## src/rtl/servo_cmd_scheduler.sv

```systemverilog
// -----------------------------------------------------------------------------
// servo_cmd_scheduler
//
// Purpose:
//   Buffers 10-bit servo instructions from the serial instruction receiver in
//   a small FIFO and decodes them one at a time. Holds per-channel position,
//   target, slew rate and enable. On every PWM frame tick it sweeps the
//   channels in order and moves each enabled channel's position one slew step
//   toward its target.
//
// Ports:
//   clk          in   system clock, rising edge
//   reset        in   synchronous, active-low reset
//   instr_valid  in   instr_data holds an instruction
//   instr_ready  out  FIFO has room (not full)
//   instr_data   in   [9:8] opcode, [7:6] channel, [5:0] argument
//   frame_tick   in   one-cycle pulse at each PWM frame start
//   pos_out      out  channel c position at [c*POS_W +: POS_W]
//   en_out       out  per-channel enable
//   busy         out  FSM active, FIFO non-empty or tick pending
//   frame_done   out  one-cycle pulse after the last channel of a sweep
//   tick_overrun out  sticky flag: a frame tick arrived while one was pending
// -----------------------------------------------------------------------------
module servo_cmd_scheduler #(
   parameter int         NUM_CH       = 4,
   parameter int         POS_W        = 6,
   parameter int         FIFO_DEPTH   = 4,
   parameter logic [3:0] DEFAULT_RATE = 4'd1,
   parameter int         MID_POS      = 32
) (
   input  logic                      clk,
   input  logic                      reset,
   input  logic                      instr_valid,
   output logic                      instr_ready,
   input  logic [9:0]                instr_data,
   input  logic                      frame_tick,
   output logic [NUM_CH*POS_W-1:0]   pos_out,
   output logic [NUM_CH-1:0]         en_out,
   output logic                      busy,
   output logic                      frame_done,
   output logic                      tick_overrun
);

   localparam int PTR_W = (FIFO_DEPTH > 1) ? $clog2(FIFO_DEPTH) : 1;
   localparam int CNT_W = PTR_W + 1;
   localparam int IDX_W = (NUM_CH > 1) ? $clog2(NUM_CH) : 1;

   localparam logic [1:0] OP_SET_POS  = 2'b00;
   localparam logic [1:0] OP_SET_RATE = 2'b01;
   localparam logic [1:0] OP_ENABLE   = 2'b10;
   localparam logic [1:0] OP_STOP_ALL = 2'b11;

   typedef enum logic [1:0] {
      IDLE   = 2'd0,
      EXEC   = 2'd1,
      UPDATE = 2'd2
   } state_t;

   // ---------------------------------------------------------------- FIFO
   logic [9:0]       fifo_mem [FIFO_DEPTH];
   logic [PTR_W-1:0] wr_ptr_reg;
   logic [PTR_W-1:0] rd_ptr_reg;
   logic [CNT_W-1:0] count_reg;
   logic             fifo_full;
   logic             fifo_empty;
   logic             push;
   logic             pop;

   assign fifo_full   = (count_reg == CNT_W'(FIFO_DEPTH));
   assign fifo_empty  = (count_reg == '0);
   assign instr_ready = !fifo_full;
   assign push        = instr_valid && !fifo_full;

   always_ff @(posedge clk) begin
      if (push) begin
         fifo_mem[wr_ptr_reg] <= instr_data;
      end
   end

   // Pointers wrap naturally because the depth is a power of two.
   always_ff @(posedge clk) begin
      if (!reset) begin
         wr_ptr_reg <= '0;
         rd_ptr_reg <= '0;
         count_reg  <= '0;
      end else begin
         if (push) begin
            wr_ptr_reg <= wr_ptr_reg + PTR_W'(1);
         end
         if (pop) begin
            rd_ptr_reg <= rd_ptr_reg + PTR_W'(1);
         end
         case ({push, pop})
            2'b10:   count_reg <= count_reg + CNT_W'(1);
            2'b01:   count_reg <= count_reg - CNT_W'(1);
            default: count_reg <= count_reg;
         endcase
      end
   end

   // Head of queue, decoded during EXEC.
   logic [9:0] head;
   logic [1:0] head_op;
   logic [1:0] head_ch;
   logic [5:0] head_arg;

   assign head     = fifo_mem[rd_ptr_reg];
   assign head_op  = head[9:8];
   assign head_ch  = head[7:6];
   assign head_arg = head[5:0];

   // ---------------------------------------------------------------- FSM
   state_t           state_reg, state_next;
   logic [IDX_W-1:0] idx_reg, idx_next;
   logic             tick_pending_reg;
   logic             frame_done_reg;
   logic             tick_overrun_reg;
   logic             sweep_end;

   always_comb begin
      state_next = state_reg;
      idx_next   = idx_reg;
      pop        = 1'b0;
      sweep_end  = 1'b0;
      case (state_reg)
         IDLE: begin
            // A pending frame tick is serviced before queued instructions.
            if (tick_pending_reg) begin
               state_next = UPDATE;
               idx_next   = '0;
            end else if (!fifo_empty) begin
               state_next = EXEC;
            end
         end
         EXEC: begin
            pop        = 1'b1;
            state_next = IDLE;
         end
         UPDATE: begin
            if (idx_reg == IDX_W'(NUM_CH - 1)) begin
               sweep_end  = 1'b1;
               idx_next   = '0;
               state_next = IDLE;
            end else begin
               idx_next = idx_reg + IDX_W'(1);
            end
         end
         default: begin
            state_next = IDLE;
         end
      endcase
   end

   always_ff @(posedge clk) begin
      if (!reset) begin
         state_reg        <= IDLE;
         idx_reg          <= '0;
         tick_pending_reg <= 1'b0;
         frame_done_reg   <= 1'b0;
         tick_overrun_reg <= 1'b0;
      end else begin
         state_reg      <= state_next;
         idx_reg        <= idx_next;
         frame_done_reg <= sweep_end;
         // A new tick wins over the end-of-sweep clear so it is not lost;
         // extra ticks are merged into the single pending flag.
         if (frame_tick) begin
            tick_pending_reg <= 1'b1;
         end else if (sweep_end) begin
            tick_pending_reg <= 1'b0;
         end
         if (frame_tick && (tick_pending_reg || state_reg == UPDATE)) begin
            tick_overrun_reg <= 1'b1;
         end
      end
   end

   assign busy         = (state_reg != IDLE) || !fifo_empty || tick_pending_reg;
   assign frame_done   = frame_done_reg;
   assign tick_overrun = tick_overrun_reg;

   // ---------------------------------------------------------------- channels
   logic exec_now;
   logic stop_all;

   assign exec_now = (state_reg == EXEC);
   assign stop_all = exec_now && (head_op == OP_STOP_ALL);

   genvar gi;
   generate
      for (gi = 0; gi < NUM_CH; gi++) begin : g_ch
         logic [POS_W-1:0] cur_reg;
         logic [POS_W-1:0] target_reg;
         logic [3:0]       rate_reg;
         logic             en_reg;
         logic             sel;
         logic             step_en;
         logic [POS_W:0]   up_sum;
         logic [POS_W:0]   down_sum;
         logic [POS_W-1:0] step_pos;

         // Instructions addressed to a channel number >= NUM_CH match no
         // channel here, so they are simply popped and discarded.
         assign sel     = exec_now && (head_op != OP_STOP_ALL) && (head_ch == 2'(gi));
         assign step_en = (state_reg == UPDATE) && (idx_reg == IDX_W'(gi)) && en_reg;

         // One extra bit: the sum cannot wrap and a borrow shows up in the MSB.
         assign up_sum   = {1'b0, cur_reg} + (POS_W+1)'(rate_reg);
         assign down_sum = {1'b0, cur_reg} - (POS_W+1)'(rate_reg);

         always_comb begin
            step_pos = cur_reg;
            if (cur_reg < target_reg) begin
               if (up_sum >= {1'b0, target_reg}) begin
                  step_pos = target_reg;
               end else begin
                  step_pos = up_sum[POS_W-1:0];
               end
            end else if (cur_reg > target_reg) begin
               if (down_sum[POS_W] || (down_sum <= {1'b0, target_reg})) begin
                  step_pos = target_reg;
               end else begin
                  step_pos = down_sum[POS_W-1:0];
               end
            end
         end

         always_ff @(posedge clk) begin
            if (!reset) begin
               cur_reg    <= POS_W'(MID_POS);
               target_reg <= POS_W'(MID_POS);
               rate_reg   <= DEFAULT_RATE;
               en_reg     <= 1'b0;
            end else begin
               if (stop_all) begin
                  en_reg     <= 1'b0;
                  target_reg <= cur_reg;
               end else if (sel) begin
                  case (head_op)
                     OP_SET_POS:  target_reg <= POS_W'(head_arg);
                     OP_SET_RATE: rate_reg   <= head_arg[3:0];
                     OP_ENABLE:   en_reg     <= head_arg[0];
                     default:     ;
                  endcase
               end
               // EXEC and UPDATE never overlap, so no conflict with the above.
               if (step_en) begin
                  cur_reg <= step_pos;
               end
            end
         end

         assign pos_out[gi*POS_W +: POS_W] = cur_reg;
         assign en_out[gi]                 = en_reg;
      end
   endgenerate

endmodule

```

## config.mk

```make
export PLATFORM = asap7
export DESIGN_NAME = servo_cmd_scheduler
export DESIGN_NICKNAME = d
export VERILOG_FILES = /design/src/rtl/servo_cmd_scheduler.sv
export SDC_FILE = /design/constraint.sdc
export NUM_CORES = 1
export LEC_CHECK = 0
export BUFFER_PORTS_ARGS = -buffer_cell BUFx2_ASAP7_75t_R
export CORE_MARGIN = 1.5
export CORE_UTILIZATION = 55
export CORNER = BC
export DETAILED_ROUTE_END_ITERATION = 8
export GPL_TIMING_DRIVEN = 0
export HOLD_SLACK_MARGIN = 5.0
export PLACE_DENSITY = 0.81
export SETUP_SLACK_MARGIN = 30.0
export SYNTH_ARGS = -nofsm -noshare
export SYNTH_HDL_FRONTEND = slang
export SYNTH_SLANG_ARGS = --single-unit
export TNS_END_PERCENT = 10
```

## constraint.sdc

```tcl
# times in ps, capacitances in fF
create_clock -name clk -period 320 [get_ports clk]
set_input_delay 48 -clock clk [delete_from_list [all_inputs] [get_ports clk]]
set_output_delay 48 -clock clk [all_outputs]
set_load 1 [all_outputs]
```

Word level (Yosys, flattened, before mapping) --
Memories as Yosys holds them, arrays and structs flattened. A register that Yosys moved wholly into a read port is not among the register bits. Cells that the tools add are included.
Storage, ports and cells: register bits after elaboration 82, memory bits (writable) 40, output and inout bits 32, memories 1
Operators by class: $add $sub $neg 13, $lt $le $gt $ge 16, equal/unequal tests 18, mux-type cells 42, bitwise gates (word level) 2, reductions and logical operators 62
Memory list:
- fifo_mem | depth 4, bits a word 10, read ports 1, clocked after memory_dff 1, wr ports 1, line 60 | logic [9:0] fifo_mem [FIFO_DEPTH];
Operators with widths (count):
- 2-to-1 mux 6 bit | 25
- adder 6 x 4 -> 7 bit | 4
- >= comparator 7 x 6 -> 1 bit | 4
- less-or-equal comparator 7 x 6 -> 1 bit | 4
- AND reduction 2 bit | 14
- subtractor 6 x 4 -> 7 bit | 4
- nonzero test 2 bit | 13
- > comparator 6 bit | 4
- less-than comparator 6 bit | 4
- equality test 2 bit (second input constant) | 8
- logical AND 1 bit | 16
- 2-to-1 mux 2 bit | 7
- AND reduction 3 bit | 4
- equality test 2 x 1 -> 1 bit (second input constant) | 5
- logical NOT 2 bit | 4
- case mux 2 bit (2 select lines) | 2
- logical OR 1 bit | 7
- 2-to-1 mux 1 bit | 7
- adder 2 x 1 -> 2 bit (second input constant) | 3
- case mux 3 bit (2 select lines) | 1
- inequality test 2 bit (second input constant) | 2
- adder 3 x 1 -> 3 bit (second input constant) | 1
- equality test 3 bit (second input constant) | 1
- logical NOT 3 bit | 1
- other kinds (6) | 8

Depth between registers and ports, before layout --
Gate-level depths: netlist of run 1.
word-level depth 6, gate-level depth with buffers 15, depth with buffers taken out 14

Least setup slack after synthesis of run 1 --
OpenSTA, ideal clock, no wires.
path kind register to register, from reg g_ch[0].cur_reg[0], to reg g_ch[0].cur_reg[0], library setup time 15.3 ps, data arrival time 353.8 ps, required time 304.7 ps, setup slack -49.1 ps, cell stages (with the launch flop) 16, path buffers 1, clock period less this slack 369.1 ps, cell sequence DFFHQNx1 -> INVx1 -> NOR2x1 -> FAx1 -> INVx1 -> FAx1 -> XNOR2x2 -> XNOR2x2 -> XNOR2x2 -> OA21x2 -> AND4x1 -> OA221x2 -> OR2x2 -> BUFx6f -> AND4x1 -> AO221x2
On the way: word-level cells in the longest chain between the ends 6, elaborated cells between the ends (all ways) 13, classes of those cells add/sub: 2; order compare: 4; mux: 4; reduce/logical: 3
Ends and longest elaborated chain:
- start: declaration | line 192 | logic [POS_W-1:0] cur_reg;
- start signal: assignment | line 230 | cur_reg <= POS_W'(MID_POS);
- start signal: assignment | line 248 | cur_reg <= step_pos;
- subtractor 6 x 4 -> 7 bit | line 209 | assign down_sum = {1'b0, cur_reg} - (POS_W+1)'(rate_reg);
- less-or-equal comparator 7 x 6 -> 1 bit | line 220 | if (down_sum[POS_W] || (down_sum <= {1'b0, target_reg})) begin
- logical OR 1 bit | line 220
- 2-to-1 mux 6 bit | line 220
- 2-to-1 mux 6 bit | line 219 | end else if (cur_reg > target_reg) begin
- 2-to-1 mux 6 bit | line 213 | if (cur_reg < target_reg) begin
Parallel ways exist; a longest one is shown, timed or not. The select of a mux whose other input is x is not followed. A chain may end at the register's enable or synchronous reset.

Worst setup path in the final report of run 1 --
Ends and elaborated chain as after synthesis.

==> summary.txt, run 1 <==
area grow syn2layout: 13.3%
Setup CP Type: flip-flop to flip-flop
HP Class: input port to flip-flop
M3 routed WL: 1.44 mm
DR WL M4: 304 µm
r2r worst-path depth: 15
CTS tree: done
Mapped Area: 134 µm²
Die Ht: 18.6 µm
fraction of layout cells with a size suffix above 1: 45.8%
CTS Root Cell: BUFx4
Static Leak: 0.115 µW
Netlist cell types: 55
R2R Setup Slk: -22 ps
clock sink count: 124
sequential fraction of the synthesis area: 27.0%
final WL: 2.85 mm
setup ws final: -21.8 ps
starting density of the core: 56.0%
M2 WL: 1.07 mm
Worst Path Max Fanout: 6
Peak supply drop: 6000 µV
slew margin rel.: 75.0%
Final Max Slew Viols: 0
Hold Crit Start: instr_data[1]
dpl ws: -60.5 ps
WHS Endpoint: fifo_mem[2][1]$_DFFE_PP_
worst-skew pair later-pin latency: 65 ps
maximum clock path buffer count: 2
core area: 239 µm²
Syn Inst Count: 1092
per-cell routed wire length: 2.14 µm
final net count: 1233
area of the die: 346 µm²
GPL Wtd Cong: 0.555
endpoint type of the worst setup path: flip-flop
Setup violations, final: 23
Yosys reg bits: 124
Least-Margin Pin Slew: 80.1 ps
Total Power: 2290 µW
ANT nets after route: 0
clock transition at the registers of the reported paths: 14 ps
cell count of the worst hold path: 3
power density of the placed cells: 15100 nW/µm²
largest net degree at the start of global routing: 17
FFs w/ async S/R, synth: 0%
Via density: 7.64
worst r2r src: g_ch[0].cur_reg[0]$_SDFFE_PN0P_
row count: 57
final hold viol count: 0
Synth Net Count: 1122
TNS Setup: -326 ps
Max Clock Skew: 6.08 ps
Die Width: 18.6 µm
GRT Total Usage: 9.92%
DR DRC count: 0
fmax: 2.93 GHz
DP Wirelength: 2.11 mm
syn avg cell area: 0.123 µm²
Congestion Overflow GR: 0
Ant. Diodes: 0
Warnings, synthesis: 1
vias in the first global route: 9191
TritonCTS buffer count: 17
Max-Cap Viols: 0
RSZ-0062 raised after global routing: yes
CTS H-tree lvls: 4
worst path arrival time: 397 ps
1st-pass router iterations: 4
CP required: 376 ps
status: finished, violations left
Port Buffers: 45
RR Endpoint: g_ch[0].cur_reg[0]$_SDFFE_PN0P_
global-route wire length before repair: 4.53 mm
Worst setup SP type: flip-flop
max FFs per register: 40
failing checks: negative setup slack
DRT iter0 DRCs: 287
I/O pin cnt: 46
Vias: 10200
crit path time final: 342 ps
uppermost routed layer: M5
dominant synthesized flop cell: DFFHQNx1
Tcrit/Tclk final: 107%
worst max-delay path by stage:
stage	slack, ps	from	endpoint	depth (start not counted)
finish	-22	g_ch[0].cur_reg[0]$_SDFFE_PN0P_	g_ch[0].cur_reg[0]$_SDFFE_PN0P_	15
global route	-26	g_ch[0].cur_reg[0]$_SDFFE_PN0P_	g_ch[0].cur_reg[0]$_SDFFE_PN0P_	15
CTS	-20	g_ch[0].cur_reg[0]$_SDFFE_PN0P_	g_ch[0].cur_reg[0]$_SDFFE_PN0P_	15
detailed placement	-61	g_ch[0].cur_reg[0]$_SDFFE_PN0P_	g_ch[0].cur_reg[0]$_SDFFE_PN0P_	15
global placement	-56	g_ch[2].cur_reg[0]$_SDFFE_PN0P_	g_ch[2].cur_reg[3]$_SDFFE_PN0P_	14
floorplan	-39	g_ch[0].cur_reg[0]$_SDFFE_PN0P_	g_ch[0].cur_reg[0]$_SDFFE_PN0P_	15
cells in the mapped netlist, types with 3 or more instances:
cell      instances  area share, %
DFFHQNx1        124             27
OA211x2          74            6.4
AO22x1            7           0.69
AO32x1            4           0.35
AND4x1            9           0.69
AOI21x1          11           0.96
MAJx2            27            2.6
XOR2x2           18            2.2
INVx1           109            3.6
AO31x2            5           0.87
AND5x1            4           0.35
AO221x1          13            1.4
BUFx6f           11            1.2
NAND3x1           4           0.48
AOI211x1          6           0.78
OA31x2            6           0.98
XNOR2x1           3           0.39
AO221x2           3           0.36
OA222x2           3           0.39
OR3x1            28            1.8
OA21x2           47            3.6
OR2x2            30            2.0
INVx2            11           0.48
OR5x1             3           0.26
OA22x2            7           0.76
BUFx3             5           0.33
AOI22x1           3           0.33
FAx1             16            2.4
OAI21x1          14            1.2
AOI221x1          9            1.4
AO21x1          114            7.4
XNOR2x2          39            4.7
AND2x2           49            3.2
AND3x1           17            1.1
OR4x1             4           0.30
NOR2x1           88            5.7
NAND2x1          90            5.9
BUFx2            54            2.9
cell type report:
type	instances	area (µm²)
plain buffers	73	6.47
clock buffers	22	4.83
clock inverters	10	1.68
fillers	1200	87.6
inverters	125	6.07
multi-input cells	770	85.8
flip-flops and latches	124	36.3
well taps	114	3.32
repair buffers	92	7.29
per-stage QoR:
step                      utilization (%)  cells  hold slack (ps)  instance area (µm²)
after floorplan                         -   1092             45.8                  134
after global placement               58.8   1251             47.2                  141
after detailed placement             58.8   1251             47.6                  141
after CTS                            63.1   1324             12.3                  151
after global routing                 63.4   1330             10.2                  152
final                                63.4   1330             12.2                  152
placed cells by master (no fill, tap or decap), types with 18 or more instances in the layout:
cell type / n
OA21x2: 47
NAND2x1: 89
OR3x1: 28
AND2x2: 49
NOR2x1: 86
XNOR2x2: 39
DFFHQNx1: 115
OR2x2: 30
BUFx2: 108
AO21x1: 113
OA211x2: 74
BUFx3: 42
XOR2x2: 18
INVx1: 99
MAJx2: 27
INVx2: 18
routing by layer:
layer / GRT usage [%] / vias up
M7: 0 / -
M6: 0 / 0
M5: 1.44 / 0
M4: 1.95 / 45
M3: 21.0 / 657
M2: 23.5 / 5534
M1: - / 3928
report_power, final:
group / leakage, µW / total [µW] / internal [µW] / switching, µW
Combinational: 0.0894 / 675 / 338 / 337
Sequential: 0.0198 / 872 / 781 / 91.2
Clock: 0.00552 / 747 / 453 / 294
Total: 0.115 / 2290 / 1570 / 722
cell families after synthesis:
kind of cell | synth area share, %
and+or+nand+nor | 22.3
xor gates and xnor gates | 7.35
buffers and inverters | 9.20
AOI/OAI and AO/OA | 29.0
DFF | 27.0
adders and majority gates | 5.08
worst max-delay path: stages, from the launching register on:
cell and delay [ps]:
DFFHQNx2 46, INVx3 10, NOR2x2 9, FAx1 21, INVx1 19, FAx1 21, XNOR2x2 26, XNOR2x2 29
XNOR2x2 22, OA21x2 18, AND4x1 24, OA221x2 19, OR2x2 16, BUFx6f 14, AND4x1 22, AO221x2 17
what timing repair did:
action	CTS	global route
setup buffers	30	6
hold endpoints to repair	41	0
pin swaps	30	10
hold buffers	11	0
resized for setup	17	5
setup endpoints to repair	23	29
No activity file was read; power rests on OpenSTA's default activity.
==> run 2, diff against run 1 <==
--- a/config.mk
+++ b/config.mk
@@ -12,7 +12,7 @@
 export DETAILED_ROUTE_END_ITERATION = 8
 export GPL_TIMING_DRIVEN = 0
 export HOLD_SLACK_MARGIN = 5.0
-export PLACE_DENSITY = 0.81
+export PLACE_DENSITY = 0.89
 export SETUP_SLACK_MARGIN = 30.0
 export SYNTH_ARGS = -nofsm -noshare
 export SYNTH_HDL_FRONTEND = slang
==> run 2 against run 1 <==
The flow still finishes with violations (negative setup slack); die area is the same; power fell by 1.2%; largest cell class unchanged; hold slack worse by 3.2 ps; fmax fell by 1.4%; combinational power about the same; final cell count shrank 0.38%; critical endpoint is now g_ch[3].cur_reg[0]$_SDFFE_PN0P_; sequential power hardly changed; largest power group unchanged; register-to-register slack got worse by 5 ps; sequential share of layout area up 0.11 points; via count increased by 0.97%; wire length up 1.4%; clock-buffer cell count fell by 2.
==> summary.txt, run 2 (synthesis results as in run 1) <==
kind of cell adding the most delay to the critical path: compound AO/OA/AOI/OAI gates
Switching Power: 723 µW
setup ws final: -26.6 ps
Max-Cap Viols: 0
DR DRC count: 0
fmax: 2.88 GHz
TritonCTS buffer count: 17
CP required: 373 ps
Least-Margin Pin Slew: 79.4 ps
slew margin rel.: 75.2%
sequential share of power: 38.4%
CTS tree: done
HP Class: input port to flip-flop
Tcrit/Tclk final: 108%
clock transition at the registers of the reported paths: 17 ps
clock sink count: 124
starting density of the core: 56.0%
Vias: 10300
Max Clock Skew: 8.07 ps
Static Leak: 0.114 µW
core area: 239 µm²
Bufs and invs on worst path: 2
I/O pin cnt: 46
DP Area: 141 µm²
Total Power: 2270 µW
DRT iter0 DRCs: 309
Worst setup SP type: flip-flop
row count: 57
endpoint type of the worst setup path: flip-flop
power density of the placed cells: 15000 nW/µm²
CTS Root Cell: BUFx4
Internal Power: 1540 µW
Worst Path Max Fanout: 6
vias in the first global route: 9386
Die Ht: 18.6 µm
DP Wirelength: 2.10 mm
maximum clock path buffer count: 2
dpl ws: -60.0 ps
area of the die: 346 µm²
worst-skew pair later-pin latency: 67 ps
Congestion Overflow GR: 0
final net count: 1228
M3 routed WL: 1.54 mm
r2r worst-path depth: 13
1st-pass router iterations: 4
Setup CP Type: flip-flop to flip-flop
placed insts: 1251
Worst path depth: 13
final hold viol count: 0
most common library cell in the layout ignoring fill and taps: DFFHQNx1
Final Max Slew Viols: 0
WHS: 8.95 ps
GRT Total Usage: 10.1%
largest net degree at the start of global routing: 17
Slowest-stage cell, CP: DFFHQNx1
Combinational Power Share: 29.8%
Ant. Diodes: 0
cell count of the worst hold path: 3
M2 WL: 1.01 mm
worst path arrival time: 400 ps
Via density: 7.75
RSZ-0062 raised after global routing: yes
fraction of layout cells with a size suffix above 1: 45.3%
crit path time final: 347 ps
Fill cells: 1063
Peak supply drop: 5670 µV
CTS H-tree lvls: 4
Port Buffers: 45
fin area: 151 µm²
ANT nets after route: 0
DR WL M4: 306 µm
failing checks: negative setup slack
Crit path largest cell delay: 49 ps
most frequent cells in the layout: 116 x DFFHQNx1, 113 x AO21x1, 108 x BUFx2, 99 x INVx1, 90 x NAND2x1
area grow syn2layout: 12.8%
max FFs per register: 40
GPL Wtd Cong: 0.564
crit-path cells: INVx2, FAx1, INVx1, FAx1, XNOR2x2, XNOR2x2, OA222x2, AO21x1, MAJx2, MAJx2, AOI21x1, OA211x2, OA31x2
Die Width: 18.6 µm
Sw Ratio: 31.9%
Setup violations, final: 22
status: finished, violations left
non-filler instance count after layout: 1325
final WL: 2.89 mm
clock power share: 31.7%
per-cell routed wire length: 2.18 µm
global-route wire length before repair: 4.61 mm
[run 2: path summary, 6_finish.rpt]
check / slack, ps / startpoint / to
max: -27 / g_ch[3].cur_reg[1]$_SDFFE_PN0P_ / g_ch[3].cur_reg[0]$_SDFFE_PN0P_
min: 9 / instr_data[2] / fifo_mem[3][2]$_DFFE_PP_
max reg2reg: -27 / g_ch[3].cur_reg[1]$_SDFFE_PN0P_ / g_ch[3].cur_reg[0]$_SDFFE_PN0P_
min reg2reg: 50 / fifo_mem[2][4]$_DFFE_PP_ / fifo_mem[2][4]$_DFFE_PP_
[run 2: power by group through the flow]
stage               Combinational (µW)  Clock, µW  Sequential, µW
floorplan                          576          0             882
global placement                   644          0             888
detailed placement                 653          0             890
CTS                                668        718             872
global route                       704        743             878
finish                             676        720             871
[run 2: metrics by stage]
step                      utilization, %  TNS [ps]
after floorplan                        -      -616
after global routing                63.1      -527
after detailed placement            58.8     -1119
after global placement              58.8     -1026
final                               63.1      -375
after CTS                           62.8      -342
[run 2: repair_timing]
item / CTS / global route
setup buffers: 24 / 7
resized for setup: 17 / 7
hold endpoints to repair: 41 / 0
setup endpoints to repair: 23 / 32
hold buffers: 11 / 0
pin swaps: 23 / 13
[run 2: cell type report]
| cell class | instances | area [µm²] | share of cell area (%) |
|---|---|---|---|
| repair buffers | 87 | 6.91 | 4.58 |
| flip-flops and latches | 124 | 36.3 | 24.0 |
| well taps | 114 | 3.32 | 2.20 |
| inverters | 125 | 6.08 | 4.03 |
| multi-input cells | 770 | 85.7 | 56.7 |
| clock inverters | 12 | 1.79 | 1.19 |
| plain buffers | 73 | 6.47 | 4.29 |
| clock buffers | 20 | 4.48 | 2.96 |
[run 2: worst reg2reg max path: stages, from the launching register on]
cell	delay, ps
DFFHQNx1	49
INVx2	20
FAx1	26
INVx1	16
FAx1	20
XNOR2x2	26
XNOR2x2	28
OA222x2	24
AO21x1	17
MAJx2	22
MAJx2	22
AOI21x1	19
OA211x2	27
OA31x2	19
[run 2: metal layers]
| metal | share of wire (%) | GRT usage (%) | vias up |
|---|---|---|---|
| M1 | - | - | 3915 |
| M2 | 35 | 22.8 | 5631 |
| M3 | 53 | 22.4 | 674 |
| M4 | 11 | 1.97 | 43 |
| M5 | 1.1 | 1.41 | 0 |
| M6 | 0 | 0 | 0 |
| M7 | 0 | 0 | - |
==> run 3, diff against run 2 <==
--- a/config.mk
+++ b/config.mk
@@ -9,6 +9,8 @@
 export CORE_MARGIN = 1.5
 export CORE_UTILIZATION = 55
 export CORNER = BC
+export CTS_BUF_LIST = BUFx2_ASAP7_75t_R
+export CTS_CLUSTER_DIAMETER = 30
 export DETAILED_ROUTE_END_ITERATION = 8
 export GPL_TIMING_DRIVEN = 0
 export HOLD_SLACK_MARGIN = 5.0
==> run 3 against run 2 <==
The flow still finishes with violations (negative setup slack); sequential cell count unchanged; fmax increased by 0.33%; critical path depth increased by 2; final cell count about the same; die area unchanged; clock power decreased by 48%; clock skew decreased by 1.8 ps; design area decreased by 2.0%; sequential share of layout area increased by 0.49 points; sequential power decreased by 0.6%; first-iteration DRC count decreased by 8.4%.
==> summary.txt, run 3 (synthesis results as in run 1) <==
fraction of layout cells with a size suffix above 1: 45.5%
largest net degree at the start of global routing: 17
HP Class: input port to flip-flop
area of the die: 346 µm²
slew margin rel.: 75.6%
most frequent cells in the layout: 124 x BUFx2, 116 x DFFHQNx1, 113 x AO21x1, 98 x INVx1, 90 x NAND2x1
max FFs per register: 40
Max-Cap Viols: 0
clock transition at the registers of the reported paths: 32 ps
DR DRC count: 0
status: finished, violations left
RSZ-0062 raised after global routing: yes
failing checks: negative setup slack
worst-skew pair later-pin latency: 63 ps
Die Width: 18.6 µm
Peak supply drop: 4830 µV
DR WL M4: 303 µm
crit-path cells: INVx3, NOR2x2, FAx1, INVx1, FAx1, XNOR2x2, XNOR2x2, XNOR2x2, OA21x2, AND4x1, OA221x2, OR2x2, BUFx6f, AND4x1, AO221x2
GRT Total Usage: 9.91%
most common library cell in the layout ignoring fill and taps: BUFx2
global-route wire length before repair: 4.54 mm
Crit path largest cell delay: 50 ps
fmax: 2.89 GHz
Worst Path Max Fanout: 6
Least-Margin Pin Slew: 77.9 ps
Setup CP Type: flip-flop to flip-flop
DRT iter0 DRCs: 283
GPL Wtd Cong: 0.564
final WL: 2.84 mm
Worst setup SP type: flip-flop
CTS tree: done
Via density: 7.74
TritonCTS buffer count: 17
Slowest-stage cell, CP: DFFHQNx2
CTS Root Cell: BUFx2
CP required: 376 ps
ANT nets after route: 0
power density of the placed cells: 12900 nW/µm²
endpoint type of the worst setup path: flip-flop
clock sink count: 124
area grow syn2layout: 10.5%
I/O pin cnt: 46
starting density of the core: 56.0%
DP Area: 141 µm²
per-cell routed wire length: 2.14 µm
final hold viol count: 0
M2 WL: 995 µm
Die Ht: 18.6 µm
maximum clock path buffer count: 2
cell mode on critical path: XNOR2x2
setup ws final: -25.5 ps
M3 routed WL: 1.51 mm
Ant. Diodes: 0
fin area: 148 µm²
vias in the first global route: 9380
1st-pass router iterations: 6
Port Buffers: 45
Total Power: 1910 µW
Congestion Overflow GR: 0
Setup violations, final: 22
Static Leak: 0.110 µW
Max Clock Skew: 6.29 ps
CTS H-tree lvls: 4
Vias: 10200
Tcrit/Tclk final: 108%
WHS: 11.5 ps
row count: 57
final net count: 1227
Final Max Slew Viols: 0
DP Wirelength: 2.10 mm
crit path time final: 345 ps
core area: 239 µm²
worst path arrival time: 402 ps
==> run 3: worst paths after layout <==
| path | from | endpoint | slack [ps] | cells past startpoint |
|---|---|---|---|---|
| worst min register to register | rd_ptr_reg[1]$_SDFFE_PN0P_ | rd_ptr_reg[1]$_SDFFE_PN0P_ | 50 | 2 |
| worst min-delay path | instr_data[3] | fifo_mem[0][3]$_DFFE_PP_ | 12 | 3 |
| worst max register to register | g_ch[0].cur_reg[0]$_SDFFE_PN0P_ | g_ch[0].cur_reg[0]$_SDFFE_PN0P_ | -25 | 15 |
| worst max-delay path | g_ch[0].cur_reg[0]$_SDFFE_PN0P_ | g_ch[0].cur_reg[0]$_SDFFE_PN0P_ | -25 | 15 |
==> run 3: stage by stage <==
stage / util, % / instances / setup slack (ps) / setup TNS [ps]
5_1_grt: 61.8 / 1324 / -32.6 / -556
2_1_floorplan: - / 1092 / -39.0 / -616
6_report: 61.8 / 1324 / -25.5 / -393
4_1_cts: 61.7 / 1322 / -25.2 / -379
3_5_place_dp: 58.8 / 1251 / -60.0 / -1119
3_3_place_gp: 58.8 / 1251 / -56.2 / -1026
==> run 3: repair_timing <==
item | 4_1_cts | 5_1_grt
endpoints found under the hold margin | 41 | 0
resized for setup | 15 | 10
gates cloned | 0 | 0
hold buffers | 11 | 0
setup endpoints to repair | 23 | 34
setup buffers | 28 | 2
pin swaps | 29 | 18
==> run 3: final cells by class <==
type	instances	area [µm²]
fillers	1095	91.3
multi-input cells	770	85.8
flip-flops and latches	124	36.3
repair buffers	86	6.82
plain buffers	73	6.49
inverters	125	6.07
well taps	114	3.32
clock inverters	15	2.03
clock buffers	17	1.24
==> run 3: metal layers <==
| layer | global-route usage, % | vias up | share of wire [%] |
|---|---|---|---|
| M6 | 0 | 0 | 0 |
| M5 | 1.45 | 0 | 1.1 |
| M4 | 1.79 | 40 | 11 |
| M1 | - | 3914 | - |
| M2 | 22.6 | 5574 | 35 |
| M7 | 0 | - | 0 |
| M3 | 21.8 | 714 | 53 |
==> run 3: critical path, delay by kind of cell (launching register included) <==
kind            cells  cell delay [ps]
simple gates        4               71
flops               1               50
buf+inv             3               41
xor+xnor            3               76
compound gates      3               53
fa+ha+maj           2               45
==> run 3: power by group <==
part	total (µW)	internal, µW	switching (µW)	leakage [µW]
sequential	866	776	90.1	0.0198
combinational	672	335	337	0.0889
clock	377	107	269	0.00181
